### config.mk
export PLATFORM = asap7
export DESIGN_NAME = regfile_wb_arbiter
export DESIGN_NICKNAME = d
export VERILOG_FILES = /design/src/rtl/regfile_wb_arbiter.sv
export SDC_FILE = /design/constraint.sdc
export NUM_CORES = 1
export LEC_CHECK = 0
export ABC_AREA = 1
export BUFFER_PORTS_ARGS = -buffer_cell BUFx2_ASAP7_75t_R
export CAP_MARGIN = 15
export CORE_MARGIN = 2
export CORE_UTILIZATION = 60
export CORNER = BC
export CTS_CLUSTER_SIZE = 30
export DETAILED_ROUTE_END_ITERATION = 10
export PLACE_DENSITY_LB_ADDON = 0.3
export SYNTH_ARGS = -nofsm -noshare
export SYNTH_HDL_FRONTEND = slang
export SYNTH_SLANG_ARGS = --single-unit
### constraint.sdc
# times in ps, capacitances in fF
create_clock -name clk -period 390 [get_ports clk]
set_input_delay 39 -clock clk [delete_from_list [all_inputs] [get_ports clk]]
set_output_delay 39 -clock clk [all_outputs]
set_load 1 [all_outputs]
### src/rtl/regfile_wb_arbiter.sv
// rtl/regfile_wb_arbiter.sv - two-queue (ALU/MEM) register-file writeback arbiter
// Round-robin drain of per-requester FIFOs into one RF write port, with pending-write lookup.
module regfile_wb_arbiter #(
  parameter int DEPTH = 2
) (
  input  logic        clk,
  input  logic        rst,
  input  logic        alu_valid,
  input  logic [3:0]  alu_reg,
  input  logic [15:0] alu_data,
  output logic        alu_ready,
  input  logic        mem_valid,
  input  logic [3:0]  mem_reg,
  input  logic [15:0] mem_data,
  output logic        mem_ready,
  output logic [3:0]  rf_dst_reg,
  output logic [15:0] rf_dst_data,
  output logic        rf_write,
  input  logic [3:0]  query_reg1,
  input  logic [3:0]  query_reg2,
  output logic        query_busy1,
  output logic        query_busy2
);
  localparam int PW = $clog2(DEPTH);
  localparam int CW = PW + 1;
  localparam logic [CW-1:0] FULL = CW'(DEPTH);

  // index 0 = ALU queue, index 1 = MEM queue
  logic [3:0]    ent_reg  [2][DEPTH];
  logic [15:0]   ent_data [2][DEPTH];
  logic [PW-1:0] wr_ptr   [2];
  logic [PW-1:0] rd_ptr   [2];
  logic [CW-1:0] count    [2];
  logic          last_mem;

  logic          in_valid [2];
  logic [3:0]    in_reg   [2];
  logic [15:0]   in_data  [2];
  logic          ready    [2];
  logic          push     [2];
  logic          pop      [2];
  logic          nonempty [2];
  logic          grant_alu, grant_mem;
  logic          hit1, hit2;
  logic [PW-1:0] offset;

  assign in_valid[0] = alu_valid;
  assign in_reg[0]   = alu_reg;
  assign in_data[0]  = alu_data;
  assign in_valid[1] = mem_valid;
  assign in_reg[1]   = mem_reg;
  assign in_data[1]  = mem_data;

  always_comb begin
    for (int q = 0; q < 2; q++) begin
      ready[q]    = !rst && (count[q] != FULL);
      push[q]     = in_valid[q] && ready[q] && (in_reg[q] != 4'd0);
      nonempty[q] = (count[q] != '0);
    end
  end

  // MEM wins a tie unless it was granted last
  assign grant_mem = nonempty[1] && (!nonempty[0] || !last_mem);
  assign grant_alu = nonempty[0] && !grant_mem;
  assign pop[0]    = grant_alu;
  assign pop[1]    = grant_mem;

  assign alu_ready = ready[0];
  assign mem_ready = ready[1];
  assign rf_write  = grant_alu || grant_mem;

  always_comb begin
    rf_dst_reg  = 4'd0;
    rf_dst_data = 16'd0;
    if (grant_mem) begin
      rf_dst_reg  = ent_reg[1][rd_ptr[1]];
      rf_dst_data = ent_data[1][rd_ptr[1]];
    end else if (grant_alu) begin
      rf_dst_reg  = ent_reg[0][rd_ptr[0]];
      rf_dst_data = ent_data[0][rd_ptr[0]];
    end
  end

  // a slot is live when its distance from the read pointer is below the occupancy
  always_comb begin
    hit1   = 1'b0;
    hit2   = 1'b0;
    offset = '0;
    for (int q = 0; q < 2; q++) begin
      for (int i = 0; i < DEPTH; i++) begin
        offset = PW'(i) - rd_ptr[q];
        if ({1'b0, offset} < count[q]) begin
          if (ent_reg[q][i] == query_reg1) hit1 = 1'b1;
          if (ent_reg[q][i] == query_reg2) hit2 = 1'b1;
        end
      end
    end
  end

  assign query_busy1 = hit1 && (query_reg1 != 4'd0);
  assign query_busy2 = hit2 && (query_reg2 != 4'd0);

  always_ff @(posedge clk or posedge rst) begin
    if (rst) begin
      for (int q = 0; q < 2; q++) begin
        wr_ptr[q] <= '0;
        rd_ptr[q] <= '0;
        count[q]  <= '0;
      end
      last_mem <= 1'b0;
    end else begin
      for (int q = 0; q < 2; q++) begin
        if (push[q]) wr_ptr[q] <= wr_ptr[q] + 1'b1;
        if (pop[q])  rd_ptr[q] <= rd_ptr[q] + 1'b1;
        count[q] <= count[q] + CW'(push[q]) - CW'(pop[q]);
      end
      if (rf_write) last_mem <= grant_mem;
    end
  end

  always_ff @(posedge clk) begin
    for (int q = 0; q < 2; q++) begin
      if (push[q]) begin
        ent_reg[q][wr_ptr[q]]  <= in_reg[q];
        ent_data[q][wr_ptr[q]] <= in_data[q];
      end
    end
  end
endmodule

### asap7_excerpts/config.mk
# Some lines of asap7/config.mk
# A value set with ?= is a default, which the design's own settings replace.
export DONT_USE_CELLS          = *x1p*_ASAP7* *xp*_ASAP7*
export DONT_USE_CELLS          += SDF* ICG*
export IO_PLACER_H             ?= M4
export IO_PLACER_V             ?= M5
export PLACE_DENSITY ?= 0.60
export MIN_ROUTING_LAYER       ?= M2
export MIN_CLK_ROUTING_LAYER   ?= M4
export MAX_ROUTING_LAYER       ?= M7
### asap7_excerpts/tech.lef
# Some lines of asap7/lef/asap7_tech_1x_201209.lef
LAYER M2
  TYPE ROUTING ;
  DIRECTION HORIZONTAL ;
  WIDTH 0.018 ;
  PITCH 0.045 0.036 ;
END M2
LAYER M3
  TYPE ROUTING ;
  DIRECTION VERTICAL ;
  PITCH 0.036 ;
  WIDTH 0.018 ;
END M3
LAYER M4
  TYPE ROUTING ;
  DIRECTION HORIZONTAL ;
  PITCH 0.048 ;
  WIDTH 0.024 ;
END M4
LAYER M5
  TYPE ROUTING ;
  DIRECTION VERTICAL ;
  PITCH 0.048 ;
  WIDTH 0.024 ;
END M5
LAYER M6
  TYPE ROUTING ;
  DIRECTION HORIZONTAL ;
  PITCH 0.064 ;
  WIDTH 0.032 ;
END M6
LAYER M7
  TYPE ROUTING ;
  DIRECTION VERTICAL ;
  PITCH 0.064 ;
  WIDTH 0.032 ;
  TYPE ROUTING ;
  DIRECTION VERTICAL ;
END M7
# Some lines of asap7/lef/asap7sc7p5t_28_R_1x_220121a.lef
SITE asap7sc7p5t
  CLASS CORE ;
  SIZE 0.054 BY 0.270 ;
END asap7sc7p5t
### asap7_excerpts/setRC.tcl
# Some lines of asap7/setRC.tcl
# kohm/um and fF/um, for estimates until the routed wires are extracted.
set_layer_rc -layer M2 -resistance 4.62311E-02 -capacitance 1.84542E-01
set_layer_rc -layer M3 -resistance 3.63251E-02 -capacitance 1.53955E-01
set_layer_rc -layer M4 -resistance 2.03083E-02 -capacitance 1.89434E-01
set_layer_rc -layer M5 -resistance 1.93005E-02 -capacitance 1.71593E-01
set_layer_rc -layer M6 -resistance 1.18619E-02 -capacitance 1.76146E-01
set_layer_rc -layer M7 -resistance 1.25311E-02 -capacitance 1.47030E-01
set_wire_rc -signal -resistance 3.23151E-02 -capacitance 1.73323E-01
set_wire_rc -clock -resistance 5.13971E-02 -capacitance 1.44549E-01
### asap7_excerpts/cells.lib
/* Parts of the Liberty data used for synthesis and timing (excerpt, values as in the source). It
   holds, for a selection of cell families, the type with the most total area after synthesis of the
   first run. Some cells of the worst setup path after layout of the first run are included. Delay
   tables are given for some arcs of that path. Units and nominal conditions, the same in each file,
   are given once. Other cells, attributes and tables are omitted. */
/* asap7/lib/NLDM/asap7sc7p5t_AO_RVT_FF_nldm_211120.lib.gz */
library (asap7sc7p5t_AO_RVT_FF_nldm_211120) {
  delay_model : table_lookup;
  capacitive_load_unit (1,ff);
  leakage_power_unit : "1pW";
  time_unit : "1ps";
  voltage_unit : "1V";
  nom_temperature : 0;
  nom_voltage : 0.77;
  operating_conditions (PVT_0P77V_0C) {
    process : 1;
    temperature : 0;
    voltage : 0.77;
  }
  cell (AO21x1_ASAP7_75t_R) {
    area : 0.08748;
    leakage_power () {
      value : 82.0151;
    }
    pin (Y) {
      direction : output;
      function : "(A1 * A2) + (B)";
    }
    pin (A1) {
      direction : input;
      capacitance : 0.620008;
    }
    pin (A2) {
      direction : input;
      capacitance : 0.634173;
    }
    pin (B) {
      direction : input;
      capacitance : 0.634463;
    }
  }
}
/* asap7/lib/NLDM/asap7sc7p5t_INVBUF_RVT_FF_nldm_220122.lib.gz */
library (asap7sc7p5t_INVBUF_RVT_FF_nldm_211120) {
  lu_table_template (delay_template_7x7_x1) {
    variable_1 : input_net_transition;
    variable_2 : total_output_net_capacitance;
  }
  cell (BUFx2_ASAP7_75t_R) {
    area : 0.0729;
    pin (Y) {
      direction : output;
      function : "A";
      timing () {
        related_pin : "A";
        timing_sense : positive_unate;
        timing_type : combinational;
        cell_fall (delay_template_7x7_x1) {
          index_1 ("5, 10, 20, 40, 80, 160, 320");
          index_2 ("1.44, 2.88, 5.76, 11.52, 23.04, 46.08, 92.16");
          values ( \
            "13.3951, 15.6055, 19.421, 26.363, 39.8217, 66.6058, 120.096", \
            "15.033, 17.2451, 21.0313, 27.9712, 41.4448, 68.2199, 121.71", \
            "18.1586, 20.3794, 24.1683, 31.066, 44.5322, 71.325, 124.821", \
            "22.9131, 25.2633, 29.1814, 36.1697, 49.6531, 76.4239, 129.922", \
            "29.5341, 32.0679, 36.0939, 43.2757, 56.7233, 83.4518, 136.725", \
            "38.7051, 41.5085, 45.8997, 53.2235, 66.7106, 93.3994, 146.873", \
            "51.8613, 55.0698, 59.9474, 67.7138, 81.4166, 108.192, 161.789" \
          );
        }
      }
    }
    pin (A) {
      direction : input;
      capacitance : 0.577042;
    }
  }
}
/* asap7/lib/NLDM/asap7sc7p5t_SIMPLE_RVT_FF_nldm_211120.lib.gz */
library (asap7sc7p5t_SIMPLE_RVT_FF_nldm_250407) {
  lu_table_template (delay_template_7x7) {
    variable_1 : input_net_transition;
    variable_2 : total_output_net_capacitance;
  }
  cell (NAND2x1_ASAP7_75t_R) {
    area : 0.08748;
    pin (Y) {
      direction : output;
      function : "(!A) + (!B)";
      timing () {
        related_pin : "B";
        timing_sense : negative_unate;
        timing_type : combinational;
        cell_rise (delay_template_7x7) {
          index_1 ("5, 10, 20, 40, 80, 160, 320");
          index_2 ("0.72, 1.44, 2.88, 5.76, 11.52, 23.04, 46.08");
          values ( \
            "6.22961, 8.31209, 12.2772, 19.9626, 35.14, 65.3641, 125.764", \
            "7.80387, 9.91639, 13.8902, 21.6295, 36.8554, 67.1283, 127.512", \
            "10.0462, 12.84, 17.2648, 25.0184, 40.2995, 70.6058, 131.058", \
            "13.3297, 16.99, 22.7989, 31.8865, 47.2529, 77.6117, 138.115", \
            "18.2496, 23.0692, 30.6842, 42.7136, 61.0688, 91.7357, 152.261", \
            "25.8527, 32.0535, 42.1948, 58.0262, 82.2779, 119.461, 180.477", \
            "38.1517, 46.3585, 59.5284, 80.5217, 112.785, 161.697, 236.168" \
          );
        }
      }
    }
    pin (A) {
      direction : input;
      capacitance : 1.07898;
    }
    pin (B) {
      direction : input;
      capacitance : 1.08055;
    }
  }
  cell (NOR2x1_ASAP7_75t_R) {
    area : 0.08748;
    cell_leakage_power : 45.8729;
    leakage_power () {
      value : 45.8729;
    }
    pin (Y) {
      direction : output;
      function : "(!A * !B)";
    }
    pin (A) {
      direction : input;
      capacitance : 1.08944;
    }
    pin (B) {
      direction : input;
      capacitance : 1.10419;
    }
  }
}
/* asap7/lib/NLDM/asap7sc7p5t_SEQ_RVT_FF_nldm_220123.lib */
library (asap7sc7p5t_SEQ_RVT_FF_nldm_220123) {
  lu_table_template (delay_template_7x7) {
    variable_1 : input_net_transition;
    variable_2 : total_output_net_capacitance;
  }
  cell (DFFASRHQNx1_ASAP7_75t_R) {
    area : 0.37908;
    pin (QN) {
      direction : output;
      function : "IQN";
      timing () {
        related_pin : "CLK";
        timing_sense : non_unate;
        timing_type : rising_edge;
        cell_fall (delay_template_7x7) {
          index_1 ("5, 10, 20, 40, 80, 160, 320");
          index_2 ("0.72, 1.44, 2.88, 5.76, 11.52, 23.04, 46.08");
          values ( \
            "36.5224, 40.4407, 46.7566, 56.3899, 71.9257, 99.6584, 153.253", \
            "38.0546, 41.9779, 48.2945, 57.9249, 73.4601, 101.169, 154.744", \
            "40.8568, 44.7739, 51.0991, 60.73, 76.2625, 103.966, 157.508", \
            "45.0069, 48.9207, 55.2367, 64.8754, 80.4174, 108.155, 161.747", \
            "50.5199, 54.4289, 60.7485, 70.3828, 85.9414, 113.695, 167.257", \
            "57.7569, 61.6462, 67.9493, 77.5765, 93.1119, 120.851, 174.49", \
            "66.8251, 70.6945, 76.9778, 86.5942, 102.135, 129.85, 183.41" \
          );
        }
      }
    }
    pin (CLK) {
      direction : input;
      capacitance : 0.503152;
    }
    pin (D) {
      direction : input;
      capacitance : 0.623429;
    }
    pin (RESETN) {
      direction : input;
      capacitance : 0.802909;
    }
    pin (SETN) {
      direction : input;
      capacitance : 1.16446;
    }
    ff (IQN,IQNN) {
      clear : "!SETN";
      clocked_on : "CLK";
      next_state : "!D";
      preset : "!RESETN";
    }
  }
  cell (DFFHQNx1_ASAP7_75t_R) {
    area : 0.2916;
    leakage_power () {
      value : 150.698;
    }
    pin (QN) {
      direction : output;
      function : "IQN";
    }
    pin (CLK) {
      direction : input;
      capacitance : 0.52201;
    }
    pin (D) {
      direction : input;
      capacitance : 0.62135;
    }
    ff (IQN,IQNN) {
      clocked_on : "CLK";
      next_state : "!D";
    }
  }
}
* Yosys cells after proc, flatten, opt, wreduce, memory -nomap -nowiden
Memory sizes are Yosys's and may differ from the RTL's.
Index checks and enable logic that the tools add are counted.
W data, S select, Z words.
** Storage, ports and cells
- Bits in registers :: 9
- RAM bits :: 80
- Output and inout port bits :: 25
- Memories kept :: 2
** Operators by class
- Add/subtract/negate cells :: 12
- Magnitude comparators :: 10
- Equality and inequality tests :: 10
- Mux-type cells :: 46
- Bitwise operators :: 4
- Reduce and logical (&&, ||, !) cells :: 24
** Memory list
- ent_data :: depth 2, bits a word 32, rd ports 2, clocked after memory_dff 0, wr ports 2, line 30 : logic [15:0] ent_data [2][DEPTH];
- ent_reg :: depth 2, bits a word 8, rd ports 2, clocked after memory_dff 0, wr ports 2, line 29 : logic [3:0] ent_reg [2][DEPTH];
** Operators with widths (count)
- $mux W16 :: 10
- $mux W32 :: 2
- $mux W4 :: 10
- $demux W16 S1 :: 2
- $eq A4 B4 Y1 :: 8
- $mux W1 :: 18
- $mux W8 :: 2
- $reduce_bool A4 Y1 :: 4
- $logic_and A1 B1 Y1 :: 12
- $demux W4 S1 :: 2
- $ge A2 B2 Y1 const B :: 4
- $lt A1 B2 Y1 :: 4
- $not A1 Y2 :: 4
- $add A1 B1 Y1 const B :: 4
- $add A2 B1 Y2 :: 2
- $logic_not A1 Y1 :: 4
- $lt A2 B1 Y1 const B :: 2
- $ne A2 B2 Y1 const B :: 2
- $reduce_bool A2 Y1 :: 2
- $sub A1 B1 Y1 const A :: 4
- $sub A2 B1 Y2 :: 2
- $logic_or A1 B1 Y1 :: 2

* Depth between registers and ports, before layout
Gate-level depths: netlist of the first run.
- Depth in word-level cells :: 10
- Gate-level depth with buffers :: 8

* Worst setup path before layout of the first run
OpenSTA, ideal clock, no wires.
- Path kind :: register to output
- Start point :: reg count[3] (netlist name)
- End point :: out rf_dst_data[0]
- Data arrival time :: 144.7 ps
- Data required time :: 351.0 ps
- Path slack :: 206.3 ps
- Cell stages (with the launch flop) :: 5
- Cell sequence :: DFFASRHQNx1 AND2x2 AOI21x1 BUFx2 AO32x1
** Between the ends
- Cells in the longest elaborated chain, start to end :: 8
** RTL lines
- from (decl) :: line 33 : logic [CW-1:0] count [2];
- from (signal, indexed assignment) :: line 115 : count[q] <= count[q] + CW'(push[q]) - CW'(pop[q]);
- $reduce_bool A2 Y1 * :: line 58 : nonempty[q] = (count[q] != '0);
- $logic_not A1 Y1 :: line 63 : assign grant_mem = nonempty[1] && (!nonempty[0] || !last_mem);
- $logic_or A1 B1 Y1 :: line 63
- $logic_and A1 B1 Y1 :: line 63
- $logic_not A1 Y1 :: line 64 : assign grant_alu = nonempty[0] && !grant_mem;
- $logic_and A1 B1 Y1 :: line 64
- $mux W16 :: line 78 : end else if (grant_alu) begin
- $mux W16 * :: line 75 : if (grant_mem) begin
- to (decl) :: line 17 : output logic [15:0] rf_dst_data,
Mark *: on every way between the ends. The rest lies on a longest branch, timed or not.

* Final worst setup path of the first run
- Start point :: reg count[0] (netlist name)
- End point :: out rf_dst_data[5]
** Between the ends
- Cells in the longest elaborated chain, start to end :: 6
** RTL lines (line)
- $reduce_bool A2 Y1 * :: 58
- $logic_and A1 B1 Y1 * :: 63
- $logic_not A1 Y1 :: 64
- $logic_and A1 B1 Y1 :: 64
- $mux W16 :: 78
- $mux W16 * :: 75
Marked as above.

* The excerpt's cells in the synthesized netlist of the first run
** Instances and area
- DFFHQNx1 :: count 80, area 23.328 um^2
- NOR2x1 :: count 141, area 12.335 um^2
- AO21x1 :: count 99, area 8.661 um^2
- DFFASRHQNx1 :: count 9, area 3.412 um^2
- BUFx2 :: count 20, area 1.458 um^2
- NAND2x1 :: count 5, area 0.437 um^2
- other types (23) :: count 194, area 20.252 um^2
- all cells :: count 548, area 69.882 um^2

* Worst setup path after layout of the first run, arc by arc
Loads are pin plus wire capacitance. Wire resistance can move a delay away from a plain table lookup.
** Launch
- Path kind :: register to output
- Launch clock arrival :: 48.4 ps
** Arcs
- DFFASRHQNx1 :: pins CLK to QN, transitions rise to fall, wire delay to the input 0.0 ps, input slew 21.0 ps, fanout 6, output load 5.77 fF, arc delay 60.6 ps, output arrival 109.0 ps
- NAND2x1 :: pins B to Y, transitions fall to rise, wire delay to the input 0.4 ps, input slew 41.8 ps, fanout 23, output load 18.40 fF, arc delay 64.1 ps, output arrival 173.6 ps
- AOI21x1 :: pins A2 to Y, transitions rise to fall, wire delay to the input 3.4 ps, input slew 122.1 ps, fanout 22, output load 16.50 fF, arc delay 57.6 ps, output arrival 234.5 ps
- AO32x1 :: pins B1 to Y, transitions fall to fall, wire delay to the input 1.4 ps, input slew 94.4 ps, fanout 1, output load 0.97 fF, arc delay 40.9 ps, output arrival 276.9 ps
- BUFx2 :: pins A to Y, transitions fall to fall, wire delay to the input 0.1 ps, input slew 11.6 ps, fanout 1, output load 1.44 fF, arc delay 15.5 ps, output arrival 292.5 ps
** End of the path
- Data arrival time :: 292.6 ps
- Data required time :: 351.0 ps
- Path slack :: 58.4 ps

==> flow_metrics.py, run 1 <==
metrics = {
    "placed_design": {
        "gp_congestion": 0.599,
        "dp.final_hpwl_um": 1040,
        "portBuffers": 76,
        "dp_cells": 678,
    },
    "final_layout": {
        "fin_cells": 704,
        "syn2layout_area_growth_pct": 12.7,
        "nFillCells": 611,
        "multi_input_area_um2": 37.5,
        "drive_gt1_share_pct": 29.4,
        "regArea_um2": 26.7,
        "diodes": 0,
        "final_nets": 673,
        "largest_register_ffs": 64,
    },
    "critical_path": {
        "cp.depth": 4,
        "crit_type": "flip-flop to primary output",
        "cp_slowest_cell": "NAND2x1",
        "worstPathRequired_ps": 351,
        "cp_num_buf_inv": 1,
        "worstSetupStartpointType": "flip-flop",
        "critPathCaptureType": "primary output",
        "critPathLaunch": "count[0]",
        "r2r_cells": 5,
        "cp_data_arrival_time_ps": 293,
        "critPathTopFamily": "compound AO/OA/AOI/OAI gates",
        "cp_max_fo": 23,
        "regToRegStartpoint": "count[0]",
        "cp_cell_sequence": "NAND2x1 > AOI21x1 > AO32x1 > BUFx2",
        "reg2reg_to": "count[3]",
        "slowest_delay_ps": 64,
        "rrSetupSlack_ps": 122,
    },
    "power_and_ir_drop": {
        "power.share.switching_pct": 36.1,
        "p_per_area_nw_per_um2": 30000,
        "p_sw_uw": 852,
        "vdd_drop_max_v": 0.0114,
        "clkPwrFrac_pct": 12.5,
        "power_uw": 2360,
        "p_seq_share_pct": 37.3,
        "p_int_uw": 1510,
        "combPwrFrac_pct": 50.2,
        "static-leakage-power_uw": 0.0451,
    },
    "clock_tree": {
        "cts.htree.levels": 3,
        "clockBufferDepth": 2,
        "post_cts_resize_count": 0,
        "cts_tree": "done",
        "clk_pin_slew_ps": 21,
        "root_buffer": "BUFx4",
        "cts_setup_buffers": 0,
        "hold_buffers": 0,
        "cts.sinks": 89,
        "insertion_delay_ps": 49,
        "cts_buffers": 9,
    },
    "min_path": {
        "hp-class": "input pin to flip-flop",
        "hp-start": "mem_data[11]",
        "hold_depth": 2,
        "min_to": "ent_data[0][43]",
    },
    "logic_synthesis": {
        "syn-cell-area_um2": 69.9,
        "synth_flop_cell": "DFFHQNx1",
        "ys_seq_elements": 89,
        "yosysUniqueCellTypes": 29,
        "syn_avg_cell_area_um2": 0.128,
        "synth_warnings": 1,
        "ys_async_sr_fraction_pct": 10.1,
        "synthCells": 548,
        "ys_seq_area_share_pct": 38.3,
    },
    "global_route": {
        "grt_usage_pct": 7.62,
        "grt_pass1_wl_um": 2140,
        "grt_overflow": 0,
        "grt_max_degree": 41,
        "grt_pass1_vias": 4351,
    },
    "drt": {
        "routed-wl-m3_um": 630,
        "vias_per_cell": 6.87,
        "wl_m4_um": 124,
        "drt_wl_total_um": 1370,
        "vias": 4839,
        "route.detailed.drc": 0,
        "drt-wirelength-per-cell_um": 1.94,
        "drt-m2-wl_um": 539,
        "drt_iter0_drc": 143,
        "ant_nets": 0,
        "drtPass1Iterations": 4,
    },
    "status": {
        "status": "finished clean",
    },
    "die": {
        "pin_count": 77,
        "die_width_um": 14.8,
        "die_h_um": 14.8,
        "start_util_pct": 62.1,
        "rows": 39,
        "fp.coreArea_um2": 113,
        "dieArea_um2": 219,
    },
    "job": {
        "drv_cap": 0,
    },
    "timing": {
        "hold_viol": 0,
        "hold_slack_ps": 1.83,
        "fin_crit_ps": 332,
        "finalSetupViolCount": 0,
        "skew_ps": 3.03,
        "tightestPinTransition_ps": 145,
        "rsz0062_at_grt": "false",
        "period_share_pct": 85.0,
        "fmax_ghz": 3.02,
        "setup_tns_ps": 0,
        "relSlewSlack_pct": 54.8,
        "finalMaxSlewViolations": 0,
    },
}
## logic make-up (layout without fill, tap and decap cells)
| family | count (synthesis) | count (layout) | share of synthesized area (%) |
|---|---|---|---|
| xor gates and xnor gates | 42 | 42 | 9.66 |
| buffers and inverters | 86 | 156 | 7.95 |
| other | 1 | 9 | 0.0626 |
| AOI/OAI and AO/OA | 163 | 163 | 22.7 |
| DFF | 89 | 89 | 38.3 |
| and+or+nand+nor | 167 | 167 | 21.4 |
## routing by layer
layer / track usage, % / share of wire (%) / vias to the layer above
M6: 0 / 0 / 0
M1: - / - / 1912
M4: 3.11 / 9.1 / 66
M3: 14.0 / 46 / 261
M2: 17.3 / 39 / 2600
M7: 0 / 0 / -
M5: 2.99 / 5.5 / 0
## power groups by stage
stage | logic (uW) | registers [uW] | clock network (uW)
final | 1190 | 880 | 296
after global routing | 1240 | 894 | 308
after CTS | 1190 | 880 | 296
after detailed placement | 1180 | 895 | 0
after global placement | 1170 | 890 | 0
after floorplan | 1050 | 842 | 0
## cells in the mapped netlist, drive strengths merged (3+ instances only)
cell	n	share of area, %
XOR2	25	5.8
AO32	20	3.3
NOR2	143	18
DFFASRHQN	9	4.9
AND3	8	1.0
OAI21	6	1.0
XNOR2	17	3.9
AND2	6	0.75
AO21	121	16
AOI22	3	0.63
DFFHQN	80	33
OA21	3	0.44
NAND2	7	1.0
AOI21	10	1.7
INV	52	3.3
BUF	34	4.6
## metrics by stage
stage	setup slack (ps)	instance area, um2	utilization [%]
6_report	58.4	78.7	69.9
5_1_grt	50.3	78.7	69.9
4_1_cts	62.3	78.0	69.3
3_5_place_dp	118	75.0	66.6
3_3_place_gp	127	75.0	66.6
2_1_floorplan	206	70.2	-
## placed cells by master, fill, tap and decap left out, types with 2 or more instances in the layout
cell type | netlist | final
BUFx24 | 0 | 2
OA21x2 | 3 | 3
AND2x2 | 6 | 6
AO21x2 | 22 | 22
NAND2x2 | 2 | 2
INVx1 | 50 | 50
NOR2x2 | 2 | 2
BUFx2 | 20 | 86
AOI22x1 | 3 | 3
AO32x1 | 20 | 20
CKINVDCx5p33 | 0 | 2
BUFx3 | 4 | 2
NAND2x1 | 5 | 5
TIEHIx1 | 1 | 9
DFFASRHQNx1 | 9 | 9
AND3x1 | 6 | 6
OR3x1 | 2 | 2
XOR2x2 | 24 | 24
BUFx12 | 0 | 2
DFFHQNx1 | 80 | 80
XNOR2x2 | 17 | 17
NOR2x1 | 141 | 141
OAI21x1 | 6 | 6
AND3x2 | 2 | 2
BUFx4 | 0 | 9
AOI21x1 | 10 | 10
AO21x1 | 99 | 99
## cell type report
| cell class | count | area share (%) |
|---|---|---|
| tie | 9 | 0.500 |
| tap | 78 | 2.89 |
| inverter | 52 | 2.94 |
| clock inverter | 3 | 0.963 |
| multi-input combinational | 372 | 47.7 |
| sequential | 89 | 34.0 |
| clock buffer | 13 | 2.87 |
| timing repair buffer | 88 | 8.19 |
## worst max-delay path by stage
stage	to
floorplan	rf_dst_data[0]
global placement	rf_dst_data[15]
detailed placement	rf_dst_data[5]
CTS	rf_dst_data[5]
global route	rf_dst_data[5]
finish	rf_dst_data[5]
(Power assumes the default switching activity.)
==> run 2: changes to the inputs <==
- GPL_TIMING_DRIVEN: unset -> 0
==> flow_metrics.py, run 2 (synthesis gave the netlist of run 1 again) <==
metrics = {
    "clock_tree": {
        "clk_pin_slew_ps": 20,
        "cts_tree": "done",
        "cts.htree.levels": 3,
        "cts_buffers": 9,
        "insertion_delay_ps": 48,
        "cts.sinks": 89,
        "root_buffer": "BUFx4",
        "cts_setup_buffers": 0,
        "post_cts_resize_count": 0,
        "hold_buffers": 0,
        "clockBufferDepth": 2,
    },
    "global_route": {
        "grt_max_degree": 14,
        "grt_pass1_vias": 4704,
        "grt_usage_pct": 8.26,
        "grt_overflow": 0,
        "grt_pass1_wl_um": 2300,
    },
    "critical_path": {
        "crit_path_frequent_cell": "BUFx2",
        "crit_type": "flip-flop to primary output",
        "cp_num_buf_inv": 2,
        "cp_slowest_cell": "DFFASRHQNx1",
        "worstSetupStartpointType": "flip-flop",
        "cp_cell_sequence": "AND2x2 > AOI21x1 > BUFx2 > AO32x1 > BUFx2",
        "cp_data_arrival_time_ps": 229,
        "critPathCaptureType": "primary output",
        "worstPathRequired_ps": 351,
        "critPathTopFamily": "flip-flops",
        "slowest_delay_ps": 63,
        "critPathLaunch": "count[3]",
        "regToRegStartpoint": "count[0]",
        "cp_max_fo": 10,
    },
    "drt": {
        "vias": 4931,
        "drt_wl_total_um": 1480,
        "ant_nets": 0,
        "drtPass1Iterations": 4,
        "vias_per_cell": 6.80,
        "drt_iter0_drc": 92,
        "drt-wirelength-per-cell_um": 2.04,
        "route.detailed.drc": 0,
    },
    "timing": {
        "hold_slack_ps": 2.11,
        "fmax_ghz": 3.74,
        "setup_tns_ps": 0,
        "rsz0062_at_grt": "false",
        "finalMaxSlewViolations": 0,
        "hold_viol": 0,
        "setup_ws_ps": 122,
        "fin_crit_ps": 268,
        "relSlewSlack_pct": 80.8,
        "period_share_pct": 68.6,
        "finalSetupViolCount": 0,
        "skew_ps": 2.22,
        "tightestPinTransition_ps": 61.5,
    },
    "die": {
        "pin_count": 77,
        "start_util_pct": 62.1,
        "die_width_um": 14.8,
        "die_h_um": 14.8,
        "rows": 39,
        "fp.coreArea_um2": 113,
        "dieArea_um2": 219,
    },
    "placed_design": {
        "portBuffers": 76,
        "gp_congestion": 0.581,
        "dp.final_hpwl_um": 1150,
        "pre_cts_ws_ps": 180,
        "dpl_cell_area_um2": 78.0,
    },
    "final_layout": {
        "final_area_um2": 80.1,
        "final_common_cell": "NOR2x1",
        "final_cell_mix": "141 x NOR2x1, 99 x AO21x1, 97 x BUFx2, 80 x DFFHQNx1, 50 x INVx1",
        "diodes": 0,
        "drive_gt1_share_pct": 31.7,
        "final_nets": 695,
        "largest_register_ffs": 64,
        "final_util_pct": 71.1,
        "syn2layout_area_growth_pct": 14.6,
    },
    "job": {
        "drv_cap": 0,
    },
    "power_and_ir_drop": {
        "static-leakage-power_uw": 0.0468,
        "p_per_area_nw_per_um2": 29700,
        "vdd_drop_max_v": 0.0123,
    },
    "min_path": {
        "hp-start": "alu_data[10]",
        "hp-class": "input pin to flip-flop",
    },
    "status": {
        "status": "finished clean",
    },
}
-- run 2: area by class of cell --
class | count | area [um2]
timing repair buffer | 76 | 5.54
sequential | 89 | 26.7
multi-input combinational | 372 | 37.5
clock buffer | 15 | 2.04
buffer | 34 | 3.24
inverter | 52 | 2.32
tap | 78 | 2.27
tie | 9 | 0.394
fill | 599 | 32.5
-- run 2: worst reg2reg max path, stage delays in order (launching register included) --
cell,delay [ps]
DFFASRHQNx1,43
BUFx4f,19
NAND2x1,21
INVx2,15
NOR2x1,22
INVx1,14
AOI21x1,16
NOR2x1,13
XOR2x2,25
-- run 2: power by group --
group / internal [uW] / switching (uW)
clock: 133 / 113
sequential: 671 / 182
combinational: 712 / 571
-- run 2: metrics by stage --
step                      total power, uW  cells
after detailed placement             2140    710
after floorplan                      1890    556
after global routing                 2450    725
final                                2380    725
after CTS                            2380    725
after global placement               2120    710
-- run 2: worst paths after layout --
kind | endpoint | slack, ps | cells past startpoint
setup / recovery | rf_dst_data[4] | 122 | 5
hold / removal | ent_data[0][10] | 2 | 2
setup reg to reg | count[0] | 192 | 8
hold reg to reg | ent_data[0][58] | 49 | 2
max in group asynchronous | wr_ptr[0] | 368 | 2
min in group asynchronous | count[3] | 7 | 2
-- run 2: metal layers --
metal	up-vias	GRT usage, %	wire, um
M1	1956	-	-
M2	2635	17.4	551
M3	270	17.1	729
M4	70	3.31	128
M5	0	2.38	67
M6	0	0	0
M7	-	0	0
==> run 3: changes to the inputs <==
- CORE_UTILIZATION: 60 -> 58
- clock period: 390 -> 278 ps (I/O delays scaled with it)
==> flow_metrics.py, run 3 (synthesis gave the netlist of run 1 again) <==
metrics = {
    "status": {
        "status": "finished clean",
    },
    "drt": {
        "vias": 5020,
        "routed-wl-m3_um": 731,
        "vias_per_cell": 6.54,
        "ant_nets": 0,
        "wl_m4_um": 113,
        "drtPass1Iterations": 2,
        "drt_wl_total_um": 1480,
        "drt_iter0_drc": 121,
        "drt-m2-wl_um": 549,
        "route.detailed.drc": 0,
        "drt-wirelength-per-cell_um": 1.92,
    },
    "critical_path": {
        "crit_path_frequent_cell": "BUFx2",
        "rrSetupSlack_ps": 84,
        "cp_data_arrival_time_ps": 229,
        "critPathCaptureType": "primary output",
        "worstPathRequired_ps": 250,
        "cp_max_fo": 10,
        "cp_slowest_cell": "DFFASRHQNx1",
        "critPathTopFamily": "flip-flops",
        "cp_cell_sequence": "AND2x2 > AOI21x1 > BUFx2 > AO32x1 > BUFx2",
        "worstSetupStartpointType": "flip-flop",
        "cp_num_buf_inv": 2,
        "crit_type": "flip-flop to primary output",
        "slowest_delay_ps": 63,
    },
    "power_and_ir_drop": {
        "clkPwrFrac_pct": 9.5,
        "p_sw_uw": 1220,
        "p_per_area_nw_per_um2": 40000,
        "p_seq_share_pct": 35.9,
        "vdd_drop_max_v": 0.0172,
        "p_int_uw": 2100,
        "static-leakage-power_uw": 0.0484,
        "power.share.switching_pct": 36.8,
        "combPwrFrac_pct": 54.6,
    },
    "die": {
        "start_util_pct": 59.3,
        "die_width_um": 15.0,
        "pin_count": 77,
        "fp.coreArea_um2": 118,
        "dieArea_um2": 224,
        "rows": 40,
        "die_h_um": 15.0,
    },
    "final_layout": {
        "drive_gt1_share_pct": 35.8,
        "regArea_um2": 26.7,
        "final_cell_mix": "141 x NOR2x1, 138 x BUFx2, 99 x AO21x1, 80 x DFFHQNx1, 50 x INVx1",
        "syn2layout_area_growth_pct": 18.6,
        "final_area_um2": 82.9,
        "largest_register_ffs": 64,
        "final_nets": 736,
        "diodes": 0,
        "final_util_pct": 70.4,
        "final_common_cell": "NOR2x1",
        "multi_input_area_um2": 37.5,
        "nFillCells": 598,
    },
    "placed_design": {
        "gp_congestion": 0.596,
        "dp.final_hpwl_um": 1150,
        "portBuffers": 76,
        "dpl_cell_area_um2": 78.1,
    },
    "clock_tree": {
        "clockBufferDepth": 2,
        "clk_pin_slew_ps": 20,
        "cts.sinks": 89,
        "cts.htree.levels": 3,
        "root_buffer": "BUFx4",
        "cts_tree": "done",
        "cts_buffers": 9,
        "post_cts_resize_count": 0,
        "insertion_delay_ps": 48,
    },
    "timing": {
        "rsz0062_at_grt": "false",
        "setup_tns_ps": 0,
        "period_share_pct": 92.4,
        "skew_ps": 2.44,
        "hold_slack_ps": 3.30,
        "relSlewSlack_pct": 81.0,
        "hold_viol": 0,
        "fmax_ghz": 3.89,
        "finalMaxSlewViolations": 0,
        "tightestPinTransition_ps": 60.9,
        "finalSetupViolCount": 0,
        "fin_crit_ps": 257,
    },
    "job": {
        "drv_cap": 0,
    },
    "global_route": {
        "grt_overflow": 0,
        "grt_max_degree": 15,
        "grt_pass1_vias": 4942,
        "grt_pass1_wl_um": 2350,
        "grt_usage_pct": 7.88,
    },
    "min_path": {
        "hp-class": "input pin to flip-flop",
    },
}
==> run 3: cell types whose count changed in the layout (fill, tap and decap cells not counted) <==
cell / previous run / this run
BUFx24: 0 / 1
BUFx2: 97 / 138
INVx6: 0 / 1
INVx3: 1 / 3
BUFx12: 4 / 0
==> run 3: per-layer routing <==
| metal | vias up | GRT usage, % | part of all wire [%] |
|---|---|---|---|
| M4 | 80 | 2.16 | 7.7 |
| M3 | 287 | 16.5 | 50 |
| M5 | 0 | 3.24 | 5.5 |
| M1 | 2038 | - | - |
| M6 | 0 | 0 | 0 |
| M7 | - | 0 | 0 |
| M2 | 2615 | 16.4 | 37 |
==> run 3: final timing paths <==
check                                 from               to  depth (start not counted)
setup / recovery                  count[3]    rf_dst_reg[3]                          5
hold / removal                mem_data[14]  ent_data[0][62]                          3
setup reg to reg                  count[0]         count[0]                          8
hold reg to reg            ent_data[0][56]  ent_data[0][56]                          2
max in group asynchronous              rst        wr_ptr[0]                          3
min in group asynchronous              rst        rd_ptr[1]                          3
==> run 3: area by class of cell <==
class	count	area share, %
multi-input cells	372	45.3
well taps	80	2.81
repair buffers	117	10.3
clock buffers	12	1.86
clock inverters	3	0.317
plain buffers	34	3.90
inverters	52	2.80
flip-flops and latches	89	32.3
tie cells	9	0.475
==> run 3: per-stage QoR <==
stage               setup slack [ps]  power, uW  std cells
finish                          21.1       3320        768
detailed placement              77.6       3000        712
floorplan                       99.8       2660        556
global route                    14.6       3420        768
CTS                             21.9       3320        768
global placement                78.7       2980        712
==> run 3: worst min-delay path: stages <==
cell and delay, ps:
BUFx2 10, BUFx2 13, AO21x1 14
==> run 3: repair_timing <==
item	in CTS	in global routing
hold endpoints to repair	89	0
setup buffers	0	0
endpoints found under the setup margin	0	0
hold buffers	41	0
==> run 3: power groups by stage <==
stage / sequential [uW] / clock, uW / combinational (uW)
final: 1190 / 314 / 1810
after CTS: 1190 / 314 / 1810
after floorplan: 1180 / 0 / 1480
after detailed placement: 1210 / 0 / 1790
after global routing: 1210 / 326 / 1890
after global placement: 1210 / 0 / 1770
